<file path="config.mk">
export PLATFORM = ihp-sg13g2
export DESIGN_NAME = ili9488_spi_tx
export DESIGN_NICKNAME = d
export VERILOG_FILES = /design/src/rtl/ili9488_spi_tx.sv
export SDC_FILE = /design/constraint.sdc
export NUM_CORES = 1
export LEC_CHECK = 0
export BUFFER_PORTS_ARGS = -buffer_cell sg13g2_buf_2
export CAP_MARGIN = 0
export CORE_MARGIN = 24
export CORE_UTILIZATION = 46
export CTS_BUF_LIST = sg13g2_buf_2 sg13g2_buf_4 sg13g2_buf_8
export CTS_CLUSTER_DIAMETER = 150
export DETAILED_ROUTE_END_ITERATION = 10
export PLACE_DENSITY_LB_ADDON = 0.05
export SLEW_MARGIN = 20
export SYNTH_ARGS = -nofsm -noshare
export SYNTH_HDL_FRONTEND = slang
export SYNTH_SLANG_ARGS = --single-unit
</file>
<file path="constraint.sdc">
create_clock -name clk_in -period 0.9 [get_ports clk_in]
set_input_delay 0.09 -clock clk_in [delete_from_list [all_inputs] [get_ports clk_in]]
set_output_delay 0.09 -clock clk_in [all_outputs]
set_load 0.005 [all_outputs]
</file>
<file path="src/rtl/ili9488_spi_tx.sv">
// Write-only serial transmitter for the ILI9488 panel. Each sck_src rising edge is one tick,
// and two ticks make one SPI mode-0 bit. Define ILI9488_3WIRE_EN for 9-bit frames with the DC bit inline.
module ili9488_spi_tx #(
  parameter int CS_GAP = 2
) (
  input  logic       clk_in,
  input  logic       rst,
  input  logic       sck_src,
  input  logic       tx_valid,
  output logic       tx_ready,
  input  logic [7:0] tx_data,
  input  logic       tx_dc,
  input  logic       tx_last,
  output logic       lcd_cs_n,
  output logic       lcd_scl,
  output logic       lcd_sdi,
  output logic       lcd_dc,
  output logic       busy
);

`ifdef ILI9488_3WIRE_EN
  localparam int FRAME_BITS = 9;
`else
  localparam int FRAME_BITS = 8;
`endif
  localparam logic [4:0] LAST_TICK = 5'(2 * FRAME_BITS - 1);
  localparam logic [7:0] GAP_LAST  = 8'(CS_GAP - 1);

  typedef enum logic [1:0] {
    IDLE,
    SHIFT,
    GAP
  } state_t;

  state_t                  state_q, state_d;
  logic                    sckPrev_q;
  logic [4:0]              tickCnt_q, tickCnt_d;
  logic [7:0]              gapCnt_q, gapCnt_d;
  logic [FRAME_BITS-1:0]   shift_q, shift_d;
  logic                    last_q, last_d;
  logic                    csN_q, csN_d;
  logic                    scl_q, scl_d;
  logic                    sdi_q, sdi_d;
  logic                    dc_q, dc_d;
  logic                    ready_q, ready_d;
  logic                    busy_q, busy_d;

  logic                    tick;
  logic                    accept;
  logic [FRAME_BITS-1:0]   frame;
  logic                    frameDc;

  assign tick   = sck_src & ~sckPrev_q;
  assign accept = (state_q == IDLE) & ready_q & tx_valid;

  // In 3-wire mode the DC flag travels as the leading bit and the DC pin stays low.
`ifdef ILI9488_3WIRE_EN
  assign frame   = {tx_dc, tx_data};
  assign frameDc = 1'b0;
`else
  assign frame   = tx_data;
  assign frameDc = tx_dc;
`endif

  always_comb begin
    state_d   = state_q;
    tickCnt_d = tickCnt_q;
    gapCnt_d  = gapCnt_q;
    shift_d   = shift_q;
    last_d    = last_q;
    csN_d     = csN_q;
    scl_d     = scl_q;
    sdi_d     = sdi_q;
    dc_d      = dc_q;

    unique case (state_q)
      IDLE: begin
        if (accept) begin
          shift_d   = {frame[FRAME_BITS-2:0], 1'b0};
          sdi_d     = frame[FRAME_BITS-1];
          dc_d      = frameDc;
          last_d    = tx_last;
          csN_d     = 1'b0;
          scl_d     = 1'b0;
          tickCnt_d = 5'd0;
          state_d   = SHIFT;
        end
      end
      SHIFT: begin
        if (tick) begin
          tickCnt_d = tickCnt_q + 5'd1;
          if (!scl_q) begin
            scl_d = 1'b1;
          end else begin
            // Falling SCL edge: the next bit goes out while SCL is low.
            scl_d   = 1'b0;
            sdi_d   = shift_q[FRAME_BITS-1];
            shift_d = {shift_q[FRAME_BITS-2:0], 1'b0};
            if (tickCnt_q == LAST_TICK) begin
              tickCnt_d = 5'd0;
              if (last_q) begin
                csN_d    = 1'b1;
                gapCnt_d = 8'd0;
                state_d  = GAP;
              end else begin
                state_d  = IDLE;
              end
            end
          end
        end
      end
      GAP: begin
        if (tick) begin
          if (gapCnt_q == GAP_LAST) begin
            gapCnt_d = 8'd0;
            state_d  = IDLE;
          end else begin
            gapCnt_d = gapCnt_q + 8'd1;
          end
        end
      end
      default: state_d = IDLE;
    endcase

    // Ready only after a full idle cycle, so it trails every return to IDLE by one clock.
    ready_d = (state_q == IDLE) && (state_d == IDLE);
    busy_d  = (state_d != IDLE);
  end

  always_ff @(posedge clk_in) begin
    if (rst) begin
      state_q   <= IDLE;
      sckPrev_q <= 1'b1;
      tickCnt_q <= 5'd0;
      gapCnt_q  <= 8'd0;
      shift_q   <= '0;
      last_q    <= 1'b0;
      csN_q     <= 1'b1;
      scl_q     <= 1'b0;
      sdi_q     <= 1'b0;
      dc_q      <= 1'b0;
      ready_q   <= 1'b0;
      busy_q    <= 1'b0;
    end else begin
      state_q   <= state_d;
      sckPrev_q <= sck_src;
      tickCnt_q <= tickCnt_d;
      gapCnt_q  <= gapCnt_d;
      shift_q   <= shift_d;
      last_q    <= last_d;
      csN_q     <= csN_d;
      scl_q     <= scl_d;
      sdi_q     <= sdi_d;
      dc_q      <= dc_d;
      ready_q   <= ready_d;
      busy_q    <= busy_d;
    end
  end

  assign tx_ready = ready_q;
  assign busy     = busy_q;
  assign lcd_cs_n = csN_q;
  assign lcd_scl  = scl_q;
  assign lcd_sdi  = sdi_q;
  assign lcd_dc   = dc_q;

endmodule

</file>
==> results of run 1 <==
[registers in the layout, indices dropped and copies added, names as in the netlist, 2 cells and up]
register	count
state_q	2
shift_q	7
tickCnt_q	5
gapCnt_q	8
[power groups by stage]
| stage | Combinational [mW] | Clock (mW) | Sequential, mW |
|---|---|---|---|
| floorplan | 0.118 | 0 | 1.88 |
| global placement | 0.189 | 0 | 1.88 |
| detailed placement | 0.192 | 0 | 1.88 |
| CTS | 0.211 | 0.852 | 1.86 |
| global route | 0.257 | 0.926 | 1.86 |
| finish | 0.235 | 0.834 | 1.86 |
[stage by stage]
stage,instances,utilization [%],cell area (µm²)
5_1_grt,294,67.6,4020
3_3_place_gp,257,59.5,3540
2_1_floorplan,202,-,3100
3_5_place_dp,257,59.5,3540
4_1_cts,285,65.6,3900
6_report,294,67.6,4020
[kinds of logic after synthesis]
group                  after synthesis
and+or+nand+nor                     85
AOI/OAI and AO/OA                   39
DFF                                 30
muxes                               10
buffers and inverters                8
other                                1
[worst min-delay path by stage]
stage | from | to | cells after the start | slack [ps]
final | rst | state_q[1] | 2 | 40
after global routing | tx_dc | lcd_dc | 3 | 20
after CTS | rst | state_q[1] | 2 | 30
after detailed placement | rst | state_q[1] | 2 | 260
after global placement | tx_last | last_q | 3 | 260
after floorplan | rst | state_q[0] | 1 | 150
[area by class of cell]
class | instances | area, µm² | area share [%]
Sequential cell | 30 | 1480 | 36.8
Tie cell | 30 | 218 | 5.41
Inverter | 3 | 16.3 | 0.406
Clock inverter | 2 | 10.9 | 0.271
Timing Repair Buffer | 81 | 706 | 17.5
Clock buffer | 14 | 176 | 4.37
Multi-Input combinational cell | 134 | 1420 | 35.2
[synthesized netlist by cell type (all sizes together) (2+ instances only)]
cell and count:
or2 4, buf 5, nor4 2, nand3 7, o21ai 8, nor2 17
inv 3, mux2 10, nor2b 6, and2 3, a21oi 24, a221oi 2
a22oi 4, dfrbpq 30, nor3 5, nand4 2, nand2b 9, nand2 22
nand3b 4
[critical path: stages (launching register included)]
cell and delay, ps:
sg13g2_dfrbpq_2 210, sg13g2_nand3b_1 170, sg13g2_a21oi_2 120, sg13g2_o21ai_1 80
sg13g2_buf_2 120, sg13g2_buf_1 80, sg13g2_a22oi_1 80, sg13g2_nor2_1 40
[repair_timing]
| item | CTS | global route |
|---|---|---|
| endpoints found under the setup margin | 23 | 28 |
| gates resized for setup | 17 | 14 |
| setup buffers | 13 | 12 |
| pin swaps | 34 | 11 |
[routing by layer]
| layer | GRT usage [%] | vias to the layer above | share of wire, % |
|---|---|---|---|
| Metal5 | 0 | - | 0 |
| Metal3 | 7.41 | 59 | 37 |
| Metal2 | 15.0 | 700 | 57 |
| Metal4 | 0.263 | 0 | 6.2 |
| Metal1 | - | 842 | - |
==> reports/qor.json, run 1 <==
{
  "dr.pass1.iters": {"value": 4},
  "tns": {"value": -1480, "unit": "ps"},
  "tap_cells": {"value": 0},
  "mostFrequentLayoutCells": {"value": "44 x sg13g2_buf_1, 36 x sg13g2_buf_2, 30 x sg13g2_tiehi, 23 x sg13g2_dfrbpq_1, 19 x sg13g2_a21oi_1"},
  "area_fraction_in_and_or_nand_and_nor_cells_after_synthesis": {"value": 26.4, "unit": "%"},
  "post_synthesis_compound_gate_area_fraction": {"value": 13.7, "unit": "%"},
  "maxcap_violations": {"value": 0},
  "skew": {"value": 8.96, "unit": "ps"},
  "synth_comb_area_leader": {"value": "simple AND/OR/NAND/NOR gates"},
  "wirelength": {"value": 6130, "unit": "µm"},
  "start_kind": {"value": "flip-flop"},
  "rsz0062_at_grt": {"value": "true"},
  "area_growth_syn_to_fin": {"value": 40.3, "unit": "%"},
  "finish.net_count": {"value": 303},
  "ioPinCount": {"value": 20},
  "setup_viol_count_final": {"value": 23},
  "final_min_period_over_clock_period": {"value": 112, "unit": "%"},
  "drt_iter0_markers": {"value": 125},
  "p_leak": {"value": 141, "unit": "nW"},
  "switchingPower": {"value": 0.486, "unit": "mW"},
  "via_per_inst": {"value": 5.45},
  "cts-root-to-sink-buffers": {"value": 2},
  "syn_inst": {"value": 173},
  "clk_transition_reported_paths": {"value": 40, "unit": "ps"},
  "worstReg2RegStart": {"value": "state_q[0]"},
  "antenna_found_initial": {"value": 0},
  "fin_total_pwr": {"value": 2.93, "unit": "mW"},
  "cts_htree_levels": {"value": 3},
  "kind_of_path_behind_the_tightest_hold_check": {"value": "in -> reg"},
  "yosysWarningCount": {"value": 1},
  "run_status": {"value": "finished with violations"},
  "max_slew.worst_pin.slew": {"value": 179, "unit": "ps"},
  "cts_hold_repair.buffers": {"value": 0},
  "ff2ff_path_depth": {"value": 7},
  "ys.flop_type": {"value": "sg13g2_dfrbpq_1"},
  "port_buffers": {"value": 19},
  "worstReg2RegEnd": {"value": "shift_q[1]"},
  "report.final.hold_viol_count": {"value": 0},
  "antenna_cells": {"value": 0},
  "timing.final.crit_period": {"value": 1010, "unit": "ps"},
  "cts_buffers": {"value": 9},
  "chipWidth": {"value": 127, "unit": "µm"},
  "yosysSeqAreaShare": {"value": 51.2, "unit": "%"},
  "pwr-share-clk": {"value": 28.5, "unit": "%"},
  "clock-sinks": {"value": 30},
  "power.share.switching": {"value": 16.6, "unit": "%"},
  "yosys_register_bits": {"value": 30},
  "failed_checks": {"value": "setup timing"},
  "worst-setup-path-type": {"value": "reg -> reg"},
  "fp.coreArea": {"value": 0.00595, "unit": "mm²"},
  "synth_largest_area_cell": {"value": "sg13g2_dfrbpq_1"},
  "critPathCapture": {"value": "shift_q[1]"},
  "fp-row-count": {"value": 20},
  "num-fill-cells": {"value": 310},
  "detailroute.via_count": {"value": 1601},
  "wl_per_cell": {"value": 20.8, "unit": "µm"},
  "finalMaxSlewViolations": {"value": 0},
  "initial_utilization": {"value": 48.2, "unit": "%"},
  "reg2reg_setup_slack": {"value": -110, "unit": "ps"},
  "pin_count_of_the_biggest_net_entering_global_routing": {"value": 9},
  "global_route_wire_length_before_repair": {"value": 9630, "unit": "µm"},
  "drc_violations": {"value": 0},
  "fp.dieArea": {"value": 0.0161, "unit": "mm²"},
  "p_int": {"value": 2.45, "unit": "mW"},
  "p_comb_share": {"value": 8.0, "unit": "%"},
  "synth_mux_area_share": {"value": 6.33, "unit": "%"},
  "overall_fraction_of_global_route_tracks_in_use": {"value": 5.43, "unit": "%"},
  "setup_slack": {"value": -107, "unit": "ps"},
  "layout_commonest_cell": {"value": "sg13g2_buf_1"},
  "crit_arrival": {"value": 1110, "unit": "ps"},
  "ir_drop": {"value": 5.13, "unit": "mV"},
  "postSynthAreaPerCell": {"value": 16.6, "unit": "µm²"},
  "final_layout_size_suffix_gt1_share": {"value": 27.9, "unit": "%"},
  "fanout_violations": {"value": 0},
  "clkLatencyLatePin": {"value": 220, "unit": "ps"},
  "die_y": {"value": 127, "unit": "µm"},
  "synth_largest_type_area_fraction": {"value": 51.2, "unit": "%"},
  "cts_root_buf": {"value": "sg13g2_buf_4"},
  "cp_data_required_time": {"value": 1000, "unit": "ps"},
  "post_synth_xor_area_fraction": {"value": 0, "unit": "%"},
  "detail_route.wirelength.metal2": {"value": 3460, "unit": "µm"},
  "crit_path_max_fanout": {"value": 7},
  "grt_pass1_vias": {"value": 1505},
  "timing.max_slew.rel_slack": {"value": 92.9, "unit": "%"},
  "globalRoute.totalOverflow": {"value": 0},
  "crit_start": {"value": "state_q[0]"},
  "post_synth_instance_area": {"value": 0.00287, "unit": "mm²"},
  "metal3_wirelength": {"value": 2290, "unit": "µm"},
  "cts_tree": {"value": "done"},
  "max_clock_freq": {"value": 993, "unit": "MHz"},
  "wl_metal4": {"value": 378, "unit": "µm"},
  "final_weighted_congestion_in_routability_driven_placement": {"value": 0.498},
  "synthDistinctLibCells": {"value": 31},
  "setup.worst_path.end_class": {"value": "flip-flop"},
  "fin_hold_ws": {"value": 43.1, "unit": "ps"},
  "dp_slack": {"value": -76.1, "unit": "ps"},
  "post_synth_main_area_contributors": {"value": "sg13g2_dfrbpq_1 51%, sg13g2_a21oi_1 6.6%, sg13g2_mux2_1 6.3%"},
  "power_frac_seq": {"value": 63.5, "unit": "%"},
  "ant_nets": {"value": 0},
  "cellPowerDensity": {"value": 728, "unit": "mW/mm²"},
  "place.detailed.hpwl": {"value": 4440, "unit": "µm"}
}
Power figures use the tool's default switching activity.
==> inputs of run 2 (changes only) <==
--- a/config.mk
+++ b/config.mk
@@ -5,6 +5,7 @@
 export SDC_FILE = /design/constraint.sdc
 export NUM_CORES = 1
 export LEC_CHECK = 0
+export ABC_AREA = 1
 export BUFFER_PORTS_ARGS = -buffer_cell sg13g2_buf_2
 export CAP_MARGIN = 0
 export CORE_MARGIN = 24
==> reports/qor.json, run 2 <==
{
  "run_status": {"value": "finished with violations", "change": "unchanged"},
  "failed_checks": {"value": "setup timing", "change": "unchanged"},
  "global_route_wire_length_before_repair": {"value": 9040, "unit": "µm", "change": "was 9630 µm"},
  "wirelength": {"value": 5660, "unit": "µm", "change": "was 6130 µm"},
  "maxcap_violations": {"value": 0, "change": "unchanged"},
  "p_leak": {"value": 139, "unit": "nW", "change": "was 141 nW"},
  "clkLatencyLatePin": {"value": 220, "unit": "ps", "change": "about the same"},
  "detailroute.via_count": {"value": 1546, "change": "was 1601"},
  "cts_htree_levels": {"value": 3, "change": "unchanged"},
  "biggestRegsByFlops": {"value": "gapCnt_q x8, shift_q x7, tickCnt_q x5", "change": "unchanged"},
  "max_clock_freq": {"value": 1020, "unit": "MHz", "change": "was 993 MHz"},
  "rsz0062_at_grt": {"value": "true", "change": "unchanged"},
  "dr.pass1.iters": {"value": 4, "change": "unchanged"},
  "fp.dieArea": {"value": 0.0161, "unit": "mm²", "change": "about the same"},
  "kind_of_path_behind_the_tightest_hold_check": {"value": "in -> reg", "change": "unchanged"},
  "report.final.hold_viol_count": {"value": 0, "change": "unchanged"},
  "via_per_inst": {"value": 5.00, "change": "was 5.45"},
  "tns": {"value": -1300, "unit": "ps", "change": "was -1480 ps"},
  "fp.coreArea": {"value": 0.00595, "unit": "mm²", "change": "unchanged"},
  "port_buffers": {"value": 19, "change": "unchanged"},
  "max_slew.worst_pin.slew": {"value": 192, "unit": "ps", "change": "was 179 ps"},
  "setup.worst_path.end_class": {"value": "flip-flop", "change": "unchanged"},
  "finish.net_count": {"value": 318, "change": "was 303"},
  "worst-setup-path-type": {"value": "reg -> reg", "change": "unchanged"},
  "register_with_the_highest_flop_count": {"value": "gapCnt_q", "change": "unchanged"},
  "chipWidth": {"value": 127, "unit": "µm", "change": "about the same"},
  "timing.final.crit_period": {"value": 978, "unit": "ps", "change": "was 1010 ps"},
  "syn_inst": {"value": 194, "change": "was 173"},
  "cts-root-to-sink-buffers": {"value": 2, "change": "unchanged"},
  "ioPinCount": {"value": 20, "change": "unchanged"},
  "area_growth_syn_to_fin": {"value": 41.9, "unit": "%", "change": "was 40.3%"},
  "post_synth_instance_area": {"value": 0.00286, "unit": "mm²", "change": "was 0.00287 mm²"},
  "die_y": {"value": 127, "unit": "µm", "change": "about the same"},
  "ir_drop": {"value": 6.55, "unit": "mV", "change": "was 5.13 mV"},
  "synth_top_cells_by_count": {"value": "30 x sg13g2_dfrbpq_1, 28 x sg13g2_a21oi_1, 25 x sg13g2_nand2_1", "change": "was 30 x sg13g2_dfrbpq_1, 21 x sg13g2_a21oi_1, 21 x sg13g2_nand2_1"},
  "yosysWarningCount": {"value": 1, "change": "unchanged"},
  "initial_utilization": {"value": 48.1, "unit": "%", "change": "was 48.2%"},
  "clock-sinks": {"value": 30, "change": "unchanged"},
  "drt_iter0_markers": {"value": 68, "change": "was 125"},
  "post_synth_main_area_contributors": {"value": "sg13g2_dfrbpq_1 51%, sg13g2_a21oi_1 8.9%, sg13g2_nand2_1 6.3%", "change": "was sg13g2_dfrbpq_1 51%, sg13g2_a21oi_1 6.6%, sg13g2_mux2_1 6.3%"},
  "final_layout_size_suffix_gt1_share": {"value": 35.0, "unit": "%", "change": "was 27.9%"},
  "tap_cells": {"value": 0, "change": "unchanged"},
  "synth.most_common_cell": {"value": "sg13g2_dfrbpq_1", "change": "unchanged"},
  "fanout_violations": {"value": 0, "change": "unchanged"},
  "cts_root_buf": {"value": "sg13g2_buf_4", "change": "unchanged"},
  "drc_violations": {"value": 0, "change": "unchanged"},
  "clk_transition_reported_paths": {"value": 40, "unit": "ps", "change": "about the same"},
  "final_weighted_congestion_in_routability_driven_placement": {"value": 0.463, "change": "was 0.498"},
  "final_min_period_over_clock_period": {"value": 109, "unit": "%", "change": "was 112%"},
  "globalRoute.totalOverflow": {"value": 0, "change": "unchanged"},
  "timing.max_slew.rel_slack": {"value": 92.3, "unit": "%", "change": "was 92.9%"},
  "fp-row-count": {"value": 20, "change": "unchanged"},
  "cts_buffers": {"value": 9, "change": "unchanged"},
  "antenna_cells": {"value": 0, "change": "unchanged"},
  "start_kind": {"value": "flip-flop", "change": "unchanged"},
  "overall_fraction_of_global_route_tracks_in_use": {"value": 5.02, "unit": "%", "change": "was 5.43%"},
  "pin_count_of_the_biggest_net_entering_global_routing": {"value": 9, "change": "unchanged"},
  "antenna_found_initial": {"value": 0, "change": "unchanged"},
  "cp_data_required_time": {"value": 990, "unit": "ps", "change": "was 1000 ps"},
  "finalMaxSlewViolations": {"value": 0, "change": "unchanged"},
  "cellPowerDensity": {"value": 762, "unit": "mW/mm²", "change": "was 728 mW/mm²"},
  "max_ffs_per_register": {"value": 8, "change": "unchanged"},
  "crit_arrival": {"value": 1070, "unit": "ps", "change": "was 1110 ps"},
  "grt_pass1_vias": {"value": 1574, "change": "was 1505"},
  "postSynthAreaPerCell": {"value": 14.7, "unit": "µm²", "change": "was 16.6 µm²"},
  "synth_largest_area_cell": {"value": "sg13g2_dfrbpq_1", "change": "unchanged"},
  "synthDistinctLibCells": {"value": 24, "change": "was 31"},
  "setup_viol_count_final": {"value": 25, "change": "was 23"},
  "mostFrequentLayoutCells": {"value": "38 x sg13g2_buf_2, 38 x sg13g2_buf_1, 30 x sg13g2_tiehi, 22 x sg13g2_dfrbpq_1, 20 x sg13g2_a21oi_1", "change": "was 44 x sg13g2_buf_1, 36 x sg13g2_buf_2, 30 x sg13g2_tiehi, 23 x sg13g2_dfrbpq_1, 19 x sg13g2_a21oi_1"},
  "postLayoutCoreUtil": {"value": 68.2, "unit": "%", "change": "was 67.6%"},
  "cts_tree": {"value": "done", "change": "unchanged"},
  "place.detailed.hpwl": {"value": 4080, "unit": "µm", "change": "was 4440 µm"},
  "crit_path_max_fanout": {"value": 4, "change": "was 7"},
  "yosys_register_bits": {"value": 30, "change": "unchanged"},
  "wl_per_cell": {"value": 18.3, "unit": "µm", "change": "was 20.8 µm"},
  "synth_largest_type_area_fraction": {"value": 51.4, "unit": "%", "change": "was 51.2%"},
  "cts_hold_repair.buffers": {"value": 0, "change": "unchanged"},
  "yosysSeqAreaShare": {"value": 51.4, "unit": "%", "change": "was 51.2%"},
  "ys.flop_type": {"value": "sg13g2_dfrbpq_1", "change": "unchanged"},
  "skew": {"value": 8.29, "unit": "ps", "change": "was 8.96 ps"},
  "ant_nets": {"value": 0, "change": "unchanged"},
  "setup_slack": {"value": -77.6, "unit": "ps", "change": "was -107 ps"}
}
==> run 2: cell types whose count changed after synthesis, sizes merged, moves of 4 or more <==
cell / previous run / this run
nor2: 17 / 21
nor2b: 6 / 12
nand2: 22 / 26
a21oi: 24 / 30
or2: 4 / 0
mux2: 10 / 0
o21ai: 8 / 19
inv: 3 / 22
nand2b: 9 / 4
==> run 2: worst paths after layout <==
| path | start | to | slack (ps) | cells after the start |
|---|---|---|---|---|
| max | state_q[0] | shift_q[2] | -80 | 9 |
| min | tx_last | last_q | 30 | 3 |
| max reg2reg | state_q[0] | shift_q[2] | -80 | 9 |
| min reg2reg | shift_q[1] | shift_q[1] | 310 | 2 |
==> run 2: logic make-up after synthesis <==
kind of cell | count (synthesis) | share of synthesized area (%)
flops | 30 | 51.4
simple gates | 83 | 24.5
other cells | 1 | 0.254
buf+inv | 28 | 6.59
xor+xnor | 1 | 0.507
compound gates | 51 | 16.7
==> run 2: worst max-delay path: stages, from the launching register on <==
cell             delay, ps
sg13g2_dfrbpq_2        190
sg13g2_inv_2            30
sg13g2_nor2_2           90
sg13g2_nand2_2          90
sg13g2_inv_2            40
sg13g2_nor2_2           40
sg13g2_nor2_2          110
sg13g2_buf_2           120
sg13g2_o21ai_1          70
sg13g2_a21oi_1          70
==> run 2: layer usage <==
layer	vias up	global-route usage [%]	routed length, µm	part of all wire, %
Metal1	859	-	-	-
Metal2	655	12.9	3280	58
Metal3	30	7.77	2250	40
Metal4	2	0	124	2.2
Metal5	-	0	6	0.11
==> run 2: what timing repair did <==
item                       4_1_cts  5_1_grt
setup buffers                    8        7
pin swaps                       10       16
setup endpoints to repair       25       26
gates resized for setup         24       30
==> run 2: power breakdown <==
part	internal (mW)	switching, mW
Combinational	0.173	0.194
Clock	0.477	0.342
Sequential	1.89	0.0227
Total	2.54	0.559
==> run 2: layout make-up <==
cell class              count  area (µm²)
fillers                   310        1890
flip-flops and latches     30        1480
multi-input cells         135        1340
repair buffers             76         693
tie cells                  30         218
clock buffers              14         176
inverters                  22         142
clock inverters             2        10.9
==> run 2: through the flow <==
step | hold WS [ps] | setup WS (ps) | power (mW) | std cells | instance area [µm²]
3_3_place_gp | 254 | -51.2 | 2.19 | 280 | 3570
4_1_cts | 27.8 | -60.1 | 3.07 | 303 | 3890
6_report | 34.3 | -77.6 | 3.09 | 309 | 4060
2_1_floorplan | 189 | -125 | 2.08 | 223 | 3110
5_1_grt | 30.2 | -153 | 3.22 | 309 | 4060
3_5_place_dp | 263 | -99.6 | 2.20 | 280 | 3570
==> inputs of run 3 (changes only) <==
==> constraint.sdc (replaced) <==
create_clock -name clk_in -period 1.1 [get_ports clk_in]
set_input_delay 0.11 -clock clk_in [delete_from_list [all_inputs] [get_ports clk_in]]
set_output_delay 0.11 -clock clk_in [all_outputs]
set_load 0.005 [all_outputs]
==> reports/qor.json, run 3 (synthesis gave the netlist of run 2 again) <==
{
  "run_status": {"value": "finished, final reports clean", "change": "was finished with violations"},
  "num-fill-cells": {"value": 338, "change": "was 310"},
  "cellPowerDensity": {"value": 661, "unit": "mW/mm²", "change": "was 762 mW/mm²"},
  "setup.worst_path.end_class": {"value": "flip-flop", "change": "unchanged"},
  "worstReg2RegStart": {"value": "state_q[0]", "change": "unchanged"},
  "die_y": {"value": 127, "unit": "µm", "change": "unchanged"},
  "power_frac_seq": {"value": 66.8, "unit": "%", "change": "was 61.7%"},
  "place.detailed.hpwl": {"value": 3810, "unit": "µm", "change": "was 4080 µm"},
  "clk_transition_reported_paths": {"value": 40, "unit": "ps", "change": "about the same"},
  "fp-row-count": {"value": 20, "change": "unchanged"},
  "switchingPower": {"value": 0.405, "unit": "mW", "change": "was 0.559 mW"},
  "metal3_wirelength": {"value": 2110, "unit": "µm", "change": "was 2250 µm"},
  "post_placement_cell_area": {"value": 0.00333, "unit": "mm²", "change": "was 0.00357 mm²"},
  "crit_path_max_fanout": {"value": 7, "change": "was 4"},
  "wl_metal4": {"value": 64, "unit": "µm", "change": "was 124 µm"},
  "drc_violations": {"value": 0, "change": "unchanged"},
  "start_kind": {"value": "flip-flop", "change": "unchanged"},
  "final_weighted_congestion_in_routability_driven_placement": {"value": 0.462, "change": "was 0.463"},
  "fp.dieArea": {"value": 0.0161, "unit": "mm²", "change": "unchanged"},
  "wirelength": {"value": 4930, "unit": "µm", "change": "was 5660 µm"},
  "timing.max_slew.rel_slack": {"value": 93.1, "unit": "%", "change": "was 92.3%"},
  "final_layout_size_suffix_gt1_share": {"value": 18.7, "unit": "%", "change": "was 35.0%"},
  "drt_iter0_markers": {"value": 42, "change": "was 68"},
  "cts-root-to-sink-buffers": {"value": 2, "change": "unchanged"},
  "max_ffs_per_register": {"value": 8, "change": "unchanged"},
  "cp_data_required_time": {"value": 1190, "unit": "ps", "change": "was 990 ps"},
  "via_per_inst": {"value": 5.18, "change": "was 5.00"},
  "multiInputGateArea": {"value": 0.00123, "unit": "mm²", "change": "was 0.00134 mm²"},
  "mostFrequentLayoutCells": {"value": "30 x sg13g2_tiehi, 29 x sg13g2_dfrbpq_1, 28 x sg13g2_a21oi_1, 24 x sg13g2_nand2_1, 22 x sg13g2_inv_1", "change": "was 38 x sg13g2_buf_2, 38 x sg13g2_buf_1, 30 x sg13g2_tiehi, 22 x sg13g2_dfrbpq_1, 20 x sg13g2_a21oi_1"},
  "antenna_cells": {"value": 0, "change": "unchanged"},
  "maxcap_violations": {"value": 0, "change": "unchanged"},
  "fp.coreArea": {"value": 0.00595, "unit": "mm²", "change": "unchanged"},
  "crit_arrival": {"value": 1100, "unit": "ps", "change": "was 1070 ps"},
  "antenna_found_initial": {"value": 0, "change": "unchanged"},
  "power.share.switching": {"value": 17.4, "unit": "%", "change": "was 18.1%"},
  "kind_of_path_behind_the_tightest_hold_check": {"value": "in -> reg", "change": "unchanged"},
  "area_growth_syn_to_fin": {"value": 23.5, "unit": "%", "change": "was 41.9%"},
  "layout.cell_area.non_filler": {"value": 0.00353, "unit": "mm²", "change": "was 0.00406 mm²"},
  "reg2reg_setup_slack": {"value": 90, "unit": "ps", "change": "was -80 ps"},
  "wl_per_cell": {"value": 18.4, "unit": "µm", "change": "was 18.3 µm"},
  "ant_nets": {"value": 0, "change": "unchanged"},
  "ir_drop": {"value": 6.66, "unit": "mV", "change": "was 6.55 mV"},
  "postLayoutCoreUtil": {"value": 59.4, "unit": "%", "change": "was 68.2%"},
  "timing.final.crit_period": {"value": 1010, "unit": "ps", "change": "was 978 ps"},
  "finish.net_count": {"value": 282, "change": "was 318"},
  "clkLatencyLatePin": {"value": 220, "unit": "ps", "change": "about the same"},
  "detailroute.via_count": {"value": 1389, "change": "was 1546"},
  "hold_path_startpoint": {"value": "rst", "change": "was tx_last"},
  "register_area": {"value": 0.00147, "unit": "mm²", "change": "was 0.00148 mm²"},
  "fanout_violations": {"value": 0, "change": "unchanged"},
  "tap_cells": {"value": 0, "change": "unchanged"},
  "max_slew.worst_pin.slew": {"value": 173, "unit": "ps", "change": "was 192 ps"},
  "worst-setup-path-type": {"value": "reg -> reg", "change": "unchanged"},
  "report.final.hold_viol_count": {"value": 0, "change": "unchanged"},
  "cts_buffers": {"value": 9, "change": "unchanged"},
  "p_leak": {"value": 164, "unit": "nW", "change": "was 139 nW"},
  "pwr-share-clk": {"value": 24.3, "unit": "%", "change": "was 26.5%"},
  "dr.pass1.iters": {"value": 4, "change": "unchanged"},
  "initial_utilization": {"value": 48.1, "unit": "%", "change": "unchanged"},
  "chipWidth": {"value": 127, "unit": "µm", "change": "unchanged"},
  "crit_start": {"value": "state_q[0]", "change": "unchanged"},
  "fin_total_pwr": {"value": 2.33, "unit": "mW", "change": "was 3.09 mW"},
  "layout_commonest_cell": {"value": "sg13g2_tiehi"},
  "global_route_wire_length_before_repair": {"value": 8450, "unit": "µm", "change": "was 9040 µm"},
  "biggestRegsByFlops": {"value": "gapCnt_q x8, shift_q x7, tickCnt_q x5", "change": "unchanged"},
  "port_buffers": {"value": 19, "change": "unchanged"},
  "skew": {"value": 3.58, "unit": "ps", "change": "was 8.29 ps"},
  "overall_fraction_of_global_route_tracks_in_use": {"value": 4.77, "unit": "%", "change": "was 5.02%"},
  "clock-sinks": {"value": 30, "change": "unchanged"},
  "rsz0062_at_grt": {"value": "true", "change": "unchanged"},
  "register_with_the_highest_flop_count": {"value": "gapCnt_q", "change": "unchanged"},
  "globalRoute.totalOverflow": {"value": 0, "change": "unchanged"},
  "pin_count_of_the_biggest_net_entering_global_routing": {"value": 9, "change": "unchanged"},
  "ioPinCount": {"value": 20, "change": "unchanged"},
  "max_clock_freq": {"value": 992, "unit": "MHz", "change": "was 1020 MHz"},
  "grt_pass1_vias": {"value": 1495, "change": "was 1574"},
  "p_int": {"value": 1.93, "unit": "mW", "change": "was 2.54 mW"},
  "cts_root_buf": {"value": "sg13g2_buf_4", "change": "unchanged"},
  "detail_route.wirelength.metal2": {"value": 2750, "unit": "µm", "change": "was 3280 µm"},
  "cts_htree_levels": {"value": 3, "change": "unchanged"},
  "p_comb_share": {"value": 8.9, "unit": "%", "change": "was 11.9%"},
  "fin_hold_ws": {"value": 54.3, "unit": "ps", "change": "was 34.3 ps"},
  "setup_viol_count_final": {"value": 0, "change": "was 25"},
  "cts_tree": {"value": "done", "change": "unchanged"},
  "finalMaxSlewViolations": {"value": 0, "change": "unchanged"},
  "final_min_period_over_clock_period": {"value": 91.6, "unit": "%", "change": "was 109%"}
}
## run 3: metal layers
layer,GRT usage (%),vias to the layer above,part of all wire (%)
Metal2,12.3,599,56
Metal5,0,-,0
Metal1,-,782,-
Metal4,0,0,1.3
Metal3,7.35,8,43
## run 3: critical path, stage by stage (launching register included)
cell and delay [ps]:
sg13g2_dfrbpq_1 180, sg13g2_inv_1 50, sg13g2_nor2_2 80, sg13g2_buf_2 120, sg13g2_nor2b_1 120, sg13g2_nor2_2 40
sg13g2_buf_4 90, sg13g2_nand2_1 50, sg13g2_nand2_1 60, sg13g2_a21oi_1 70
## run 3: what timing repair did
action	4_1_cts	5_1_grt
resized for setup	0	11
setup buffers	2	1
cloned	0	0
hold buffers	0	0
setup endpoints to repair	1	20
pin swaps	1	1
## run 3: cell type report
cell class / instances / area share (%)
Tie cell: 30 / 6.16
Inverter: 22 / 3.49
Timing Repair Buffer: 40 / 9.96
Clock buffer: 9 / 3.70
Multi-Input combinational cell: 135 / 34.7
Clock inverter: 2 / 0.308
Sequential cell: 30 / 41.7
## run 3: metrics by stage
| stage | instances | setup WS (ps) | TNS [ps] |
|---|---|---|---|
| floorplan | 223 | 75.5 | 0 |
| detailed placement | 254 | 19.3 | 0 |
| finish | 268 | 92.3 | 0 |
| global route | 268 | -8.39 | -13.3 |
| CTS | 267 | 12.7 | 0 |
| global placement | 254 | 30.1 | 0 |
## run 3: power groups by stage
stage	Sequential, mW	Clock, mW	Combinational [mW]
final	1.56	0.567	0.209
after global routing	1.56	0.640	0.239
after CTS	1.56	0.587	0.206
after detailed placement	1.58	0	0.200
after global placement	1.57	0	0.196
after floorplan	1.57	0	0.130
## run 3: path summary, 6_finish.rpt
| check | end | cells after the start |
|---|---|---|
| max | gapCnt_q[6] | 9 |
| min | shift_q[1] | 2 |
| max reg2reg | gapCnt_q[6] | 9 |
| min reg2reg | tickCnt_q[2] | 2 |
